### config.mk
export PLATFORM = ihp-sg13g2
export DESIGN_NAME = regfile_access_ctrl
export DESIGN_NICKNAME = d
export VERILOG_FILES = /design/src/rtl/regfile_access_ctrl.sv
export SDC_FILE = /design/constraint.sdc
export NUM_CORES = 1
export LEC_CHECK = 0
export BUFFER_PORTS_ARGS = -buffer_cell sg13g2_buf_2
export CORE_MARGIN = 18
export CORE_UTILIZATION = 35
export DETAILED_ROUTE_END_ITERATION = 16
export SYNTH_ARGS = -nofsm -noshare
export SYNTH_HDL_FRONTEND = slang
export SYNTH_SLANG_ARGS = --single-unit
### constraint.sdc
create_clock -name clk -period 1.45 [get_ports clk]
set_input_delay 0.2175 -clock clk [delete_from_list [all_inputs] [get_ports clk]]
set_output_delay 0.2175 -clock clk [all_outputs]
set_load 0.02 [all_outputs]
### src/rtl/regfile_access_ctrl.sv
// rtl/regfile_access_ctrl.sv - register-file operand fetch controller with one-entry writeback buffer and forwarding
module regfile_access_ctrl (
    input  logic        clk,
    input  logic        rst_n,
    input  logic        start,
    output logic        start_ready,
    input  logic [4:0]  rs,
    input  logic [4:0]  rt,
    input  logic        need_rs,
    input  logic        need_rt,
    output logic [31:0] op_a,
    output logic [31:0] op_b,
    output logic        op_valid,
    input  logic        op_ready,
    input  logic        wb_valid,
    input  logic [4:0]  wb_addr,
    input  logic [31:0] wb_data,
    output logic        wb_ready,
    output logic [4:0]  rf_raddr1,
    output logic [4:0]  rf_raddr2,
    output logic        rf_oe1,
    output logic        rf_oe2,
    input  logic [31:0] rf_rdata1,
    input  logic [31:0] rf_rdata2,
    output logic        rf_we,
    output logic [4:0]  rf_waddr,
    output logic [31:0] rf_wdata
);

    typedef enum logic [1:0] {IDLE, READ, HOLD} state_t;

    state_t      state;
    logic        pending;
    logic        wb_accept;
    logic [31:0] next_a;
    logic [31:0] next_b;

    assign wb_ready  = !pending;
    assign wb_accept = wb_valid && !pending;

    // rf_waddr/rf_wdata double as the write buffer; rf_oe/rf_raddr hold the captured request during READ
    always_comb begin
        next_a = '0;
        if (rf_oe1 && rf_raddr1 != 5'd0) begin
            if (wb_accept && wb_addr == rf_raddr1)
                next_a = wb_data;
            else if (pending && rf_waddr == rf_raddr1)
                next_a = rf_wdata;
            else
                next_a = rf_rdata1;
        end
    end

    always_comb begin
        next_b = '0;
        if (rf_oe2 && rf_raddr2 != 5'd0) begin
            if (wb_accept && wb_addr == rf_raddr2)
                next_b = wb_data;
            else if (pending && rf_waddr == rf_raddr2)
                next_b = rf_wdata;
            else
                next_b = rf_rdata2;
        end
    end

    always_ff @(posedge clk or negedge rst_n) begin
        if (!rst_n) begin
            state       <= IDLE;
            start_ready <= 1'b1;
            op_valid    <= 1'b0;
            op_a        <= '0;
            op_b        <= '0;
            rf_raddr1   <= '0;
            rf_raddr2   <= '0;
            rf_oe1      <= 1'b0;
            rf_oe2      <= 1'b0;
        end else begin
            case (state)
                IDLE: begin
                    if (start) begin
                        state       <= READ;
                        start_ready <= 1'b0;
                        rf_raddr1   <= rs;
                        rf_raddr2   <= rt;
                        rf_oe1      <= need_rs;
                        rf_oe2      <= need_rt;
                    end
                end
                READ: begin
                    state     <= HOLD;
                    op_a      <= next_a;
                    op_b      <= next_b;
                    op_valid  <= 1'b1;
                    rf_raddr1 <= '0;
                    rf_raddr2 <= '0;
                    rf_oe1    <= 1'b0;
                    rf_oe2    <= 1'b0;
                end
                HOLD: begin
                    if (op_ready) begin
                        state       <= IDLE;
                        op_valid    <= 1'b0;
                        start_ready <= 1'b1;
                    end
                end
                default: begin
                    state       <= IDLE;
                    start_ready <= 1'b1;
                    op_valid    <= 1'b0;
                end
            endcase
        end
    end

    // r0 writes are accepted and occupy the buffer for a cycle but never strobe rf_we
    always_ff @(posedge clk or negedge rst_n) begin
        if (!rst_n) begin
            pending  <= 1'b0;
            rf_we    <= 1'b0;
            rf_waddr <= '0;
            rf_wdata <= '0;
        end else begin
            pending <= wb_accept;
            rf_we   <= wb_accept && (wb_addr != 5'd0);
            if (wb_accept) begin
                rf_waddr <= wb_addr;
                rf_wdata <= wb_data;
            end
        end
    end

endmodule
### ihp-sg13g2_excerpts/config.mk
# Some lines of ihp-sg13g2/config.mk
# The design's config.mk overrides what is set with ?=.
export DONT_USE_CELLS += \
sg13g2_lgcp_1 \
sg13g2_sighold \
sg13g2_slgcp_1 \
sg13g2_dfrbp_2
export CORE_MARGIN ?= 17.5
export PLACE_DENSITY ?= 0.65
export MIN_ROUTING_LAYER    ?= Metal2
export MAX_ROUTING_LAYER    ?= Metal5
### ihp-sg13g2_excerpts/tech.lef
# Some lines of ihp-sg13g2/lef/sg13g2_tech.lef
LAYER Metal1
  TYPE ROUTING ;
  DIRECTION HORIZONTAL ;
  PITCH 0.42 ;
  WIDTH 0.16 ;
END Metal1
LAYER Metal2
  TYPE ROUTING ;
  DIRECTION VERTICAL ;
  PITCH 0.48 ;
  WIDTH 0.20 ;
END Metal2
LAYER Metal3
  TYPE ROUTING ;
  DIRECTION HORIZONTAL ;
  PITCH 0.42 ;
  WIDTH 0.20 ;
END Metal3
LAYER Metal4
  TYPE ROUTING ;
  DIRECTION VERTICAL ;
  PITCH 0.48 ;
  WIDTH 0.20 ;
END Metal4
LAYER Metal5
  TYPE ROUTING ;
  DIRECTION HORIZONTAL ;
  PITCH 0.42 ;
  WIDTH 0.20 ;
END Metal5
# Some lines of ihp-sg13g2/lef/sg13g2_stdcell.lef
SITE CoreSite
  CLASS CORE ;
  SIZE 0.48 BY 3.78 ;
END CoreSite
### ihp-sg13g2_excerpts/setRC.tcl
# Some lines of ihp-sg13g2/setRC.tcl
# Resistance in kohm and capacitance in pF, per um of wire. Final timing uses extracted values instead.
set_layer_rc -layer Metal2 -resistance 2.53519E-03 -capacitance 1.69121E-04
set_layer_rc -layer Metal3 -resistance 1.54329E-03 -capacitance 1.82832E-04
set_layer_rc -layer Metal4 -resistance 6.31424E-04 -capacitance 1.66454E-04
set_layer_rc -layer Metal5 -resistance 6.84051E-04 -capacitance 8.57431E-05
set_wire_rc -signal -resistance 2.07259E-03 -capacitance 1.73072E-04
set_wire_rc -clock -resistance 2.48603E-03 -capacitance 1.44812E-04
### ihp-sg13g2_excerpts/cells.lib
/* An excerpt, not the whole library; the values are those that the flow read. It holds, for a
   selection of cell families, the type with the most total area after synthesis of run 1. Some
   cells of the worst setup path after layout of run 1 are included. Some of that path's arcs have
   their delay table, with only the index points near the path's slews and loads. Where several
   tables fit an arc's edges, the slowest sets its delay; tables that set no delay on this path are
   left out. Further tables are examples, with their first few index points only. Everything else is
   left out. */
/* ihp-sg13g2/lib/sg13g2_stdcell_typ_1p20V_25C.lib */
library (sg13g2_stdcell_typ_1p20V_25C) {
  delay_model : table_lookup;
  capacitive_load_unit (1,pf);
  leakage_power_unit : "1pW";
  time_unit : "1ns";
  voltage_unit : "1V";
  nom_temperature : 25;
  nom_voltage : 1.2;
  operating_conditions (sg13g2_stdcell_typ_1p20V_25C) {
    process : 1;
    temperature : 25;
    voltage : 1.2;
  }
  power_lut_template (POWER_7x7ds1) {
    variable_1 : input_transition_time;
    variable_2 : total_output_net_capacitance;
  }
  lu_table_template (TIMING_DELAY_7x7ds1) {
    variable_1 : input_net_transition;
    variable_2 : total_output_net_capacitance;
  }
  power_lut_template (passive_POWER_7x1ds1) {
    variable_1 : input_transition_time;
  }
  cell (sg13g2_buf_8) {
    area : 23.5872;
    pin (X) {
      direction : "output";
      function : "A";
      max_capacitance : 2.4;
      timing () {
        related_pin : "A";
        timing_sense : positive_unate;
        timing_type : combinational;
        cell_rise (TIMING_DELAY_7x7ds1) {
          index_1 ("0.0186, 0.0966");
          index_2 ("0.001, 0.1872, 0.312");
          values ( \
            "0.0558704, 0.128711, 0.172578", \
            "0.0936785, 0.167695, 0.211413" \
          );
        }
      }
    }
    pin (A) {
      direction : "input";
      capacitance : 0.00856578;
    }
  }
  cell (sg13g2_dfrbpq_1) {
    area : 48.9888;
    cell_leakage_power : 510.516;
    pin (Q) {
      direction : "output";
      function : "IQ";
      max_capacitance : 0.3;
      timing () {
        related_pin : "CLK";
        timing_sense : non_unate;
        timing_type : rising_edge;
        cell_rise (TIMING_DELAY_7x7ds1) {
          index_1 ("0.0186, 0.0966");
          index_2 ("0.001, 0.0234, 0.039");
          values ( \
            "0.156312, 0.221556, 0.264872", \
            "0.193883, 0.259702, 0.303134" \
          );
        }
      }
    }
    pin (CLK) {
      direction : "input";
      capacitance : 0.00276968;
      internal_power () {
        rise_power (passive_POWER_7x1ds1) {
          index_1 ("0.0186, 0.0966");
          values ( \
            "0.0110468, 0.0106605" \
          );
        }
      }
    }
    pin (D) {
      direction : "input";
      capacitance : 0.00141962;
    }
    pin (RESET_B) {
      direction : "input";
      capacitance : 0.00508666;
    }
    ff (IQ,IQN) {
      clear : "RESET_B'";
      clocked_on : "CLK";
      next_state : "D";
    }
  }
  cell (sg13g2_mux2_1) {
    area : 18.144;
    pin (X) {
      direction : "output";
      function : "(!S*A0)+(S*A1)";
      max_capacitance : 0.3;
      timing () {
        related_pin : "S";
        timing_sense : negative_unate;
        timing_type : combinational;
        when : "(A0 * !A1)";
        cell_fall (TIMING_DELAY_7x7ds1) {
          index_1 ("0.0186, 0.0966");
          index_2 ("0.001, 0.0234");
          values ( \
            "0.138607, 0.204684", \
            "0.171992, 0.237997" \
          );
        }
      }
    }
    pin (A0) {
      direction : "input";
      capacitance : 0.00278055;
    }
    pin (A1) {
      direction : "input";
      capacitance : 0.00288461;
    }
    pin (S) {
      direction : "input";
      capacitance : 0.00505031;
    }
  }
  cell (sg13g2_nand2_1) {
    area : 7.2576;
    cell_leakage_power : 81.2456;
    pin (Y) {
      direction : "output";
      function : "!(A*B)";
      max_capacitance : 0.3;
    }
    pin (A) {
      direction : "input";
      capacitance : 0.00288593;
    }
    pin (B) {
      direction : "input";
      capacitance : 0.00297812;
    }
  }
  cell (sg13g2_nand4_1) {
    area : 10.8864;
    pin (Y) {
      direction : "output";
      function : "!(A*B*C*D)";
      max_capacitance : 0.3;
      timing () {
        related_pin : "B";
        timing_sense : negative_unate;
        timing_type : combinational;
        cell_fall (TIMING_DELAY_7x7ds1) {
          index_1 ("0.0186, 0.0966");
          index_2 ("0.001, 0.0234, 0.039");
          values ( \
            "0.0712232, 0.249198, 0.371532", \
            "0.0971045, 0.281225, 0.404159" \
          );
        }
      }
    }
    pin (A) {
      direction : "input";
      capacitance : 0.00287103;
    }
    pin (B) {
      direction : "input";
      capacitance : 0.00301034;
    }
    pin (C) {
      direction : "input";
      capacitance : 0.00302907;
    }
    pin (D) {
      direction : "input";
      capacitance : 0.00299934;
    }
  }
  cell (sg13g2_o21ai_1) {
    area : 9.072;
    cell_leakage_power : 126.64;
    pin (Y) {
      direction : "output";
      function : "!((A1+A2)*B1)";
      max_capacitance : 0.3;
      internal_power () {
        related_pin : "B1";
        rise_power (POWER_7x7ds1) {
          index_1 ("0.0186, 0.0966, 0.174");
          index_2 ("0.001, 0.0234");
          values ( \
            "0.00172614, 0.00224959", \
            "0.00156982, 0.00200902", \
            "0.00172095, 0.00186158" \
          );
        }
      }
    }
    pin (A1) {
      direction : "input";
      capacitance : 0.00337155;
    }
    pin (A2) {
      direction : "input";
      capacitance : 0.0033406;
    }
    pin (B1) {
      direction : "input";
      capacitance : 0.00320963;
    }
  }
}
### After elaboration in Yosys (flattened, before gate mapping)

Cells that the tools add are included.

* register bits: 119
* bits of input ports: 118
* word-level logic and storage cells: 63

* equality and inequality tests: 8
* muxes and demuxes: 22
* bitwise operators: 2
* reductions and logical operators: 18

Operators by type and width (count)
* 2-to-1 mux 32 bit: 6
* equality test 5 bit: 4
* case mux 5 bit (2 select lines): 2
* nonzero test 5 bit: 3
* 2-to-1 mux 5 bit: 2
* logical AND 1 bit: 8
* case mux 1 bit (3 select lines): 2
* case mux 2 bit (3 select lines): 1
* AND reduction 2 bit: 3
* 2-to-1 mux 1 bit: 5
* 2-to-1 mux 2 bit: 2
* inequality test 2 bit (second input constant): 2
* case mux 1 bit (2 select lines): 2
* AND reduction 3 bit: 1
* equality test 2 x 1 -> 1 bit (second input constant): 1
* equality test 2 bit (second input constant): 1
* logical NOT 2 bit: 1
* inverter 1 bit: 2
* nonzero test 2 bit: 1
* logical NOT 1 bit: 1

### Longest topological paths before layout

Gate-level depths: netlist of run 1.

* depth after elaboration: 5
* depth in mapped cells: 9
* depth with buffers taken out: 5

### Least setup slack after synthesis of run 1

Ideal clock, no wire load.

* kind: flip-flop to flip-flop
* from: register rf_raddr2[2]
* to: register op_b[0]
* setup time: 0.125 ns
* arrival: 1.279 ns
* data required time: 1.325 ns
* setup slack: 0.046 ns
* stages on the path, launching flop included: 8
* buffers on the path: 2
* path through: dfrbpq_1 xor2_1 nor4_2 nand3_1 buf_4 buf_8 a221oi_1 o21ai_1

* cells in the longest elaborated chain, start to end: 5
* elaborated cells between the ends (all ways): 9

Ends and longest elaborated chain
* start, declared: line 20 `output logic [4:0] rf_raddr2,`
* start signal, assigned: line 84 `rf_raddr2 <= rt;`
* equality test 5 bit: line 59 `else if (pending && rf_waddr == rf_raddr2)`
* logical AND 1 bit: line 59
* 2-to-1 mux 32 bit: line 59
* 2-to-1 mux 32 bit: line 57 `if (wb_accept && wb_addr == rf_raddr2)`
* 2-to-1 mux 32 bit (*): line 56 `if (rf_oe2 && rf_raddr2 != 5'd0) begin`
* end signal, assigned: line 92 `op_b <= next_b;`
* end, declared: line 12 `output logic [31:0] op_b,`

Mark *: on every way between the ends. The rest lies on a longest branch, timed or not.
A chain may end at the register's enable or synchronous reset.

### Worst setup path in the final report of run 1

* from: register rf_waddr[2]
* to: register op_a[15]

* cells in the longest elaborated chain, start to end: 5

Ends and longest elaborated chain
* start, declared: line 26 `output logic [4:0] rf_waddr,`
* start signal, assigned: line 126 `rf_waddr <= wb_addr;`
* equality test 5 bit: line 47 `else if (pending && rf_waddr == rf_raddr1)`
* logical AND 1 bit: line 47
* 2-to-1 mux 32 bit: line 47
* 2-to-1 mux 32 bit: line 45 `if (wb_accept && wb_addr == rf_raddr1)`
* 2-to-1 mux 32 bit: line 44 `if (rf_oe1 && rf_raddr1 != 5'd0) begin`
* end signal, assigned: line 91 `op_a <= next_a;`
* end, declared: line 11 `output logic [31:0] op_a,`

Every way passes these cells.

### Use of the excerpt's cells after synthesis of run 1

Cells by type
* dfrbpq_1: count 119, total area 5829.7 um2
* o21ai_1: count 142, total area 1288.2 um2
* nand2_1: count 111, total area 805.6 um2
* mux2_1: count 37, total area 671.3 um2
* buf_8: count 6, total area 141.5 um2
* nand4_1: count 2, total area 21.8 um2
* types not in the excerpt (21): count 242, total area 2539.7 um2
* total: count 659, total area 11297.8 um2

### Slew, load and delay along the final worst setup path of run 1

With extracted wires. A load is pins plus wire; the timer also models wire resistance, so a delay can differ from the table's value at that load.

* kind: flip-flop to flip-flop
* clock arrival at the launching flip-flop: 0.3664 ns

Arcs
* dfrbpq_1: arc CLK to Q, edge in and out rise to rise, input wire delay 0.0000 ns, input transition 0.0225 ns, fanout 4, load capacitance 0.0228 pF, arc delay 0.2216 ns
* xnor2_1: arc B to Y, edge in and out rise to rise, input wire delay 0.0002 ns, input transition 0.0991 ns, fanout 1, load capacitance 0.0063 pF, arc delay 0.1173 ns
* nand4_1: arc B to Y, edge in and out rise to fall, input wire delay 0.0001 ns, input transition 0.0904 ns, fanout 1, load capacitance 0.0108 pF, arc delay 0.1757 ns
* nor3_2: arc B to Y, edge in and out fall to rise, input wire delay 0.0001 ns, input transition 0.1538 ns, fanout 2, load capacitance 0.0112 pF, arc delay 0.1486 ns
* buf_4: arc A to X, edge in and out rise to rise, input wire delay 0.0001 ns, input transition 0.1145 ns, fanout 6, load capacitance 0.0552 pF, arc delay 0.1630 ns
* buf_8: arc A to X, edge in and out rise to rise, input wire delay 0.0028 ns, input transition 0.0723 ns, fanout 8, load capacitance 0.0646 pF, arc delay 0.1061 ns
* mux2_1: arc S to X, edge in and out rise to fall, input wire delay 0.0013 ns, input transition 0.0457 ns, fanout 1, load capacitance 0.0060 pF, arc delay 0.1649 ns
* a21o_1: arc A2 to X, edge in and out fall to fall, input wire delay 0.0001 ns, input transition 0.0434 ns, fanout 1, load capacitance 0.0023 pF, arc delay 0.1142 ns

* arrival: 1.5826 ns
* data required time: 1.6981 ns
* setup slack: 0.1155 ns

==> metrics.csv, run 1 <==
stage,metric,value,unit
logic_synthesis,"Cell Area, Synth",0.01130,mm^2
die,num rows,47,
final_layout,share of layout cells above drive strength 1,0.3307,
min_path,hold depth,3,
global_routing,initial antenna violation count,0,
outcome,status,finished with violations,
setup_path,FF-to-FF setup slack,0.12,ns
timing,Highest Clock Rate,0.7493,GHz
place,final RePlAce weighted congestion,0.5794,
logic_synthesis,synth top area cells,"dfrbpq_1 (52%), o21ai_1 (11%), nand2_1 (7.1%), mux2_1 (5.9%), a221oi_1 (4.1%)",
setup_path,startpoint types,register,
drt,WL per Instance,32.83,um
pwr,Sw Share,0.2684,
drt,via count,6140,
logic_synthesis,most common cell in the synthesized netlist,o21ai_1,
cts,number of clock sinks,119,
die,die outline height,215.7,um
timing,fin worst setup slack,0.1155,ns
logic_synthesis,sequential area share after synthesis,0.5160,
global_routing,GRT Total Usage,0.09302,
final_layout,ANT cells,0,
logic_synthesis,synth cell count leaders,"o21ai_1 (142), dfrbpq_1 (119), nand2_1 (111)",
pwr,Combinational Power Share,0.246,
logic_synthesis,Synth warnings,1,
die,die area,0.04651,mm^2
global_routing,global-route wire length before repair,48060,um
die,Tapcells,0,
logic_synthesis,Synth area leader,dfrbpq_1,
setup_path,crit path cell chain,xnor2_1 -> nand4_1 -> nor3_2 -> buf_4 -> buf_8 -> mux2_1 -> a21o_1,
pwr,worst IR drop on VDD,15.81,mV
die,core area,0.03181,mm^2
cts,hold-fix buffers at CTS,0,
global_routing,"Remaining Overflow, GRT",0,
global_routing,largest net degree at the start of global routing,17,
global_routing,vias in the first global route,6414,
logic_synthesis,post-synthesis cell count,659,
drt,Metal4 wire len,983,um
cts,clock-pin slew on the worst setup and hold paths,0.02,ns
place,DP HPWL,26730,um
place,IO buf count,234,
timing,"Period Utilization, post-route",0.9204,
die,I/O Pins,235,
cts,Resize count post-CTS,0,
outcome,failing checks,max-fanout violations,
place,dpl cells,952,
setup_path,Reg2Reg Depth,7,
drt,Metal3 routed WL,15520,um
logic_synthesis,Synth top area share,0.5160,
logic_synthesis,post-synthesis average cell area,17.14,um^2
timing,RSZ-0062 raised after global routing,true,
logic_synthesis,Post-Syn Nets,777,
pwr,clock power share,0.313,
drt,DR DRC count,0,
place,Setup WS pre-CTS,0.04920,ns
setup_path,r2r startpoint,rf_waddr[2],
drt,Pre-antenna DRT Iters,4,
setup_path,Worst path max stage delay,0.22,ns
timing,crit path time final,1.335,ns
final_layout,Synth-to-Final Area Change,38.28,%
final_layout,Final Non-Filler Cells,1010,
setup_path,crit path capture type,register,
min_path,WHS Endpoint,rf_raddr1[3],
logic_synthesis,Post-synth top flop,dfrbpq_1,
cts,H-tree depth reported by CTS,5,
timing,final setup vio count,0,
drt,post-route ant nets,0,
die,chip width,215.7,um
setup_path,Max Fanout on Critical Path,8,
die,Starting Density,0.3552,
drt,Initial DRC Count,350,
cts,Worst-Skew Late Latency,0.37,ns
timing,Least-Margin Pin Slew,0.2192,ns
pwr,Power Density,936.0,mW/mm^2
timing,Final Hold Fails,0,
cts,Root Driver,buf_8,
timing,setup TNS,0,ns
setup_path,Required @ worst endpoint,1.70,ns
timing,"Slew Viols, Final",0,
flow_run,# Max-Cap Violations,0,
drt,total routed wirelength,33160,um
setup_path,CP Class,reg -> reg,
drt,vias per cell,6.079,
pwr,Pleak,1124,nW
logic_synthesis,Yosys cell types,27,
pwr,share of power burned in registers,0.441,
setup_path,Worst EP arrival,1.58,ns
cts,total CTS buffers,49,
final_layout,final core occ,0.4912,
min_path,Worst Hold Class,in -> reg,
pwr,Power Internal,10.70,mW
setup_path,"Slowest-stage cell, CP",dfrbpq_1,
min_path,Hold Crit Start,rs[3],
timing,max-fanout violation count,1,
cts,clock tree buffer depth,3,
timing,Rel. slew slack,0.9126,
cts,CTS tree,built,
setup_path,reg2reg end,op_a[15],
final_layout,fin nets,1121,
cts,"Setup Fix Bufs, Post-CTS",0,
pwr,Net Switching,3.925,mW
drt,Metal2 WL,16650,um
timing,skew final,0.007702,ns
logic_synthesis,#FFs+latches synth,119,
-- kinds of logic after synthesis --
family,Yosys count,share of synthesized area
xor gates and xnor gates,20,0.02570
AOI/OAI and AO/OA,221,0.2054
and+or+nand+nor,165,0.1277
muxes,37,0.05942
DFF,119,0.5160
buffers and inverters,97,0.06584
-- power by group through the flow --
| stage | sequential [mW] | combinational, mW | clock [mW] |
|---|---|---|---|
| after floorplan | 6.94 | 1.41 | 0 |
| after global placement | 6.47 | 3.57 | 0 |
| after detailed placement | 6.48 | 3.60 | 0 |
| after CTS | 6.46 | 3.61 | 4.60 |
| after global routing | 6.55 | 3.94 | 4.77 |
| final | 6.45 | 3.60 | 4.58 |
-- routing by layer --
metal / GRT usage / share of wire / up-vias
Metal5: 0 / 0 / -
Metal3: 0.1552 / 0.47 / 138
Metal1: - / - / 3112
Metal4: 0.003038 / 0.030 / 0
Metal2: 0.2206 / 0.50 / 2890
-- layout by cell type, fill, tap and decap left out --
cell,instances
nor4_2,3
and3_1,32
dfrbpq_2,5
nand4_1,2
xnor2_1,6
nor2_1,3
nand2_1,111
nor2b_1,1
mux2_1,37
nand3b_1,1
a21o_1,33
buf_8,43
and2_2,1
nand3_1,2
dfrbpq_1,114
buf_2,250
nand2b_1,2
xor2_1,14
a22oi_1,12
a221oi_1,32
a21oi_1,2
buf_1,75
buf_16,16
nor4_1,3
nor3_2,1
buf_4,15
o21ai_1,142
nor3_1,2
and2_1,1
inv_1,49
-- worst max-delay path by stage --
stage	endpoint	startpoint	slack (ns)
5_1_grt	op_b[8]	rf_raddr2[3]	-0.002
4_1_cts	op_a[29]	rf_raddr1[4]	0.02
6_report	op_a[15]	rf_waddr[2]	0.12
3_3_place_gp	op_a[29]	rf_raddr1[4]	0.06
3_5_place_dp	op_b[25]	rf_waddr[2]	0.05
2_1_floorplan	op_b[0]	rf_raddr2[2]	0.05
-- worst max-delay path: cells and delay by family, from the launching register on --
family,cells,cell delay [ns]
xor gates and xnor gates,1,0.12
AOI/OAI and AO/OA,1,0.11
muxes,1,0.16
and+or+nand+nor,2,0.33
DFF,1,0.22
buffers and inverters,2,0.27
-- area by class of cell --
cell class              instances  area, um^2
repair buffers                350        3266
multi-input cells             443        4748
clock inverters                 9       48.99
inverters                      40       217.7
fillers                      1883       16180
flip-flops and latches        119        5839
clock buffers                  49        1504
-- metrics by stage --
step | instance area [um^2] | power [mW] | hold slack [ns]
final | 15620 | 14.62 | 0.05479
after floorplan | 11300 | 8.350 | 0.2913
after detailed placement | 14020 | 10.09 | 0.2750
after global routing | 15620 | 15.26 | 0.01668
after global placement | 14020 | 10.03 | 0.2721
after CTS | 15570 | 14.68 | 0.01258
-- registers in the layout, indices dropped and copies added, names as in the netlist --
register / count
op_a: 32
state: 2
rf_raddr1: 5
rf_wdata: 32
op_valid: 1
rf_waddr: 5
rf_raddr2: 5
start_ready: 1
op_b: 32
rf_we: 1
rf_oe1: 1
rf_oe2: 1
pending: 1
Power figures use the tool's default switching activity.
==> run 2, diff against run 1 <==
--- a/config.mk
+++ b/config.mk
@@ -7,7 +7,7 @@
 export LEC_CHECK = 0
 export BUFFER_PORTS_ARGS = -buffer_cell sg13g2_buf_2
 export CORE_MARGIN = 18
-export CORE_UTILIZATION = 35
+export CORE_UTILIZATION = 25
 export DETAILED_ROUTE_END_ITERATION = 16
 export SYNTH_ARGS = -nofsm -noshare
 export SYNTH_HDL_FRONTEND = slang
==> run 2 against run 1 <==
- the run still ends with max-fanout violations unresolved
- register-to-register slack worse by 0.04 ns
- final area is 2.1% higher
- combinational power is 5% higher
- die area is 33% higher
- critical endpoint is now op_a[6]
- largest power group unchanged
==> metrics.csv, run 2 (synthesis gave the netlist of run 1 again) <==
stage,metric,value,unit,change
outcome,status,finished with violations,,
outcome,failing checks,max-fanout violations,,
setup_path,CP Class,reg -> reg,,
drt,Initial DRC Count,336,,-4.0%
min_path,Worst Hold Class,in -> reg,,
timing,final setup vio count,0,,unchanged
timing,setup TNS,0,ns,unchanged
timing,Rel. slew slack,0.9015,,-0.01102
setup_path,reg2reg end,op_a[6],,
timing,"Period Utilization, post-route",0.9448,,+0.02441
timing,max-fanout violation count,1,,unchanged
drt,WL per Instance,34.38,um,+4.7%
pwr,worst IR drop on VDD,23.39,mV,+48%
cts,total CTS buffers,49,,unchanged
cts,CTS tree,built,,
final_layout,Reg area,0.005837,mm^2,about the same
die,num rows,56,,+19%
die,core area,0.04491,mm^2,+41%
setup_path,Max Fanout on Critical Path,7,,-1
setup_path,startpoint types,register,,
setup_path,FF-to-FF setup slack,0.08,ns,-0.04 ns
global_routing,vias in the first global route,6545,,+2.0%
drt,total routed wirelength,35510,um,+7.1%
drt,post-route ant nets,0,,unchanged
cts,Root Driver,buf_8,,
setup_path,crit path capture,op_a[6],,
cts,Worst-Skew Late Latency,0.36,ns,about the same
setup_path,most numerous cell on the critical path,buf_4,,
global_routing,initial antenna violation count,0,,unchanged
die,I/O Pins,235,,unchanged
final_layout,ANT cells,0,,unchanged
cts,H-tree depth reported by CTS,5,,unchanged
timing,Final Hold Fails,0,,unchanged
cts,clock-pin slew on the worst setup and hold paths,0.02,ns,about the same
die,Tapcells,0,,unchanged
timing,RSZ-0062 raised after global routing,true,,
timing,skew final,0.004057,ns,-0.003645 ns
setup_path,"Buf+Inv Stages, Crit Path",4,,+2
timing,Least-Margin Pin Slew,0.2469,ns,+0.02763 ns
pwr,total power,14.84,mW,+1.5%
setup_path,Reg2Reg Depth,9,,+2
cts,number of clock sinks,119,,unchanged
final_layout,Synth-to-Final Area Change,41.21,%,
die,chip width,248.6,um,+15%
flow_run,# Max-Cap Violations,0,,unchanged
drt,DR DRC count,0,,unchanged
setup_path,Required @ worst endpoint,1.69,ns,about the same
global_routing,largest net degree at the start of global routing,17,,unchanged
setup_path,Top delay family on crit path,buffers and inverters,,
final_layout,share of layout cells above drive strength 1,0.3359,,+0.005222
final_layout,multi-input combinational cell area,0.004741,mm^2,-0.15%
pwr,Power Density,930.0,mW/mm^2,-0.64%
setup_path,crit path capture type,register,,
place,DP HPWL,28850,um,+8.0%
setup_path,crit path launch,rf_raddr1[1],,
global_routing,GRT Total Usage,0.07489,,-0.01814
place,dpl cells,960,,+0.84%
final_layout,Final Non-Filler Cells,1033,,+2.3%
die,Starting Density,0.2516,,-0.1036
final_layout,top flop regs,"op_a: 32 flops, op_b: 32 flops, rf_wdata: 32 flops",,
timing,"Slew Viols, Final",0,,unchanged
drt,vias per cell,5.949,,-2.1%
die,die outline height,248.6,um,+15%
setup_path,critical path depth,9,,+2
die,die area,0.06179,mm^2,+33%
drt,via count,6145,,+0.081%
setup_path,"Slowest-stage cell, CP",dfrbpq_1,,
drt,Pre-antenna DRT Iters,4,,unchanged
setup_path,crit path cell chain,buf_1 -> nor4_1 -> a21oi_1 -> nand4_1 -> buf_2 -> buf_4 -> buf_4 -> o21ai_1 -> a21o_1,,
final_layout,Layout fillers,2967,,+58%
place,final RePlAce weighted congestion,0.5301,,-8.5%
timing,Highest Clock Rate,0.7300,GHz,-2.6%
timing,crit path time final,1.370,ns,+0.03540 ns
pwr,Pleak,1911,nW,+70%
place,IO buf count,234,,unchanged
setup_path,Worst path max stage delay,0.21,ns,about the same
global_routing,"Remaining Overflow, GRT",0,,unchanged
final_layout,most frequent cells in the layout,"buf_2 (262), o21ai_1 (142), dfrbpq_1 (115), nand2_1 (111), buf_1 (83)",,
final_layout,"most common cell after layout, fill and taps aside",buf_2,,
setup_path,Worst EP arrival,1.61,ns,+0.03 ns
global_routing,global-route wire length before repair,51720,um,+7.6%
setup_path,r2r startpoint,rf_raddr1[1],,
cts,clock tree buffer depth,3,,unchanged
final_layout,fin nets,1144,,+2.1%
## run 2: changes by cell type in the layout (fill, tap and decap cells not counted), sizes merged
| cell | change |
|---|---|
| buf | +23 |
## run 2: power by group
group / switching [mW] / internal, mW
Sequential: 0.489 / 5.95
Clock: 1.33 / 3.28
Combinational: 2.24 / 1.55
## run 2: how the worst min path moves through the flow
stage	cells after the start	slack [ns]	from	endpoint
6_report	3	0.06	wb_data[2]	rf_wdata[2]
5_1_grt	3	0.03	rt[0]	rf_raddr2[0]
4_1_cts	3	0.03	wb_data[1]	rf_wdata[1]
3_5_place_dp	2	0.28	op_b[22]	op_b[22]
3_3_place_gp	2	0.27	op_b[8]	op_b[8]
2_1_floorplan	1	0.29	start_ready	start_ready
## run 2: area by class of cell
| cell class | instances | share of cell area |
|---|---|---|
| clock inverters | 9 | 0.003071 |
| clock buffers | 49 | 0.09428 |
| repair buffers | 373 | 0.2260 |
| inverters | 40 | 0.01365 |
| flip-flops and latches | 119 | 0.3659 |
| multi-input cells | 443 | 0.2972 |
## run 2: metal layers
metal | up-vias | part of all wire | wire length (um) | GRT usage
Metal5 | - | 0 | 0 | 0
Metal2 | 2889 | 0.53 | 18750 | 0.1814
Metal1 | 3159 | - | - | -
Metal3 | 97 | 0.45 | 16130 | 0.1239
Metal4 | 0 | 0.018 | 626 | 0
## run 2: what timing repair did
| item | CTS | global route |
|---|---|---|
| pin swaps | 2 | 4 |
| hold buffers | 0 | 0 |
| gates resized for setup | 2 | 20 |
| setup endpoints to repair | 39 | 54 |
| setup buffers | 2 | 13 |
## run 2: through the flow
step	setup slack [ns]	hold WS, ns	area (um^2)	util
floorplan	0.04625	0.2913	11300	-
global placement	-0.04127	0.2720	14120	0.3144
detailed placement	-0.05659	0.2756	14120	0.3144
CTS	0.002453	0.03113	15700	0.3496
global route	-0.01458	0.03360	15950	0.3552
finish	0.08009	0.06195	15950	0.3552
## run 2: worst register-to-register path: cells and delay by family (launching register included)
kind / cells / stage delay [ns]
simple gates: 2 / 0.25
buf+inv: 4 / 0.48
compound gates: 3 / 0.31
flops: 1 / 0.21
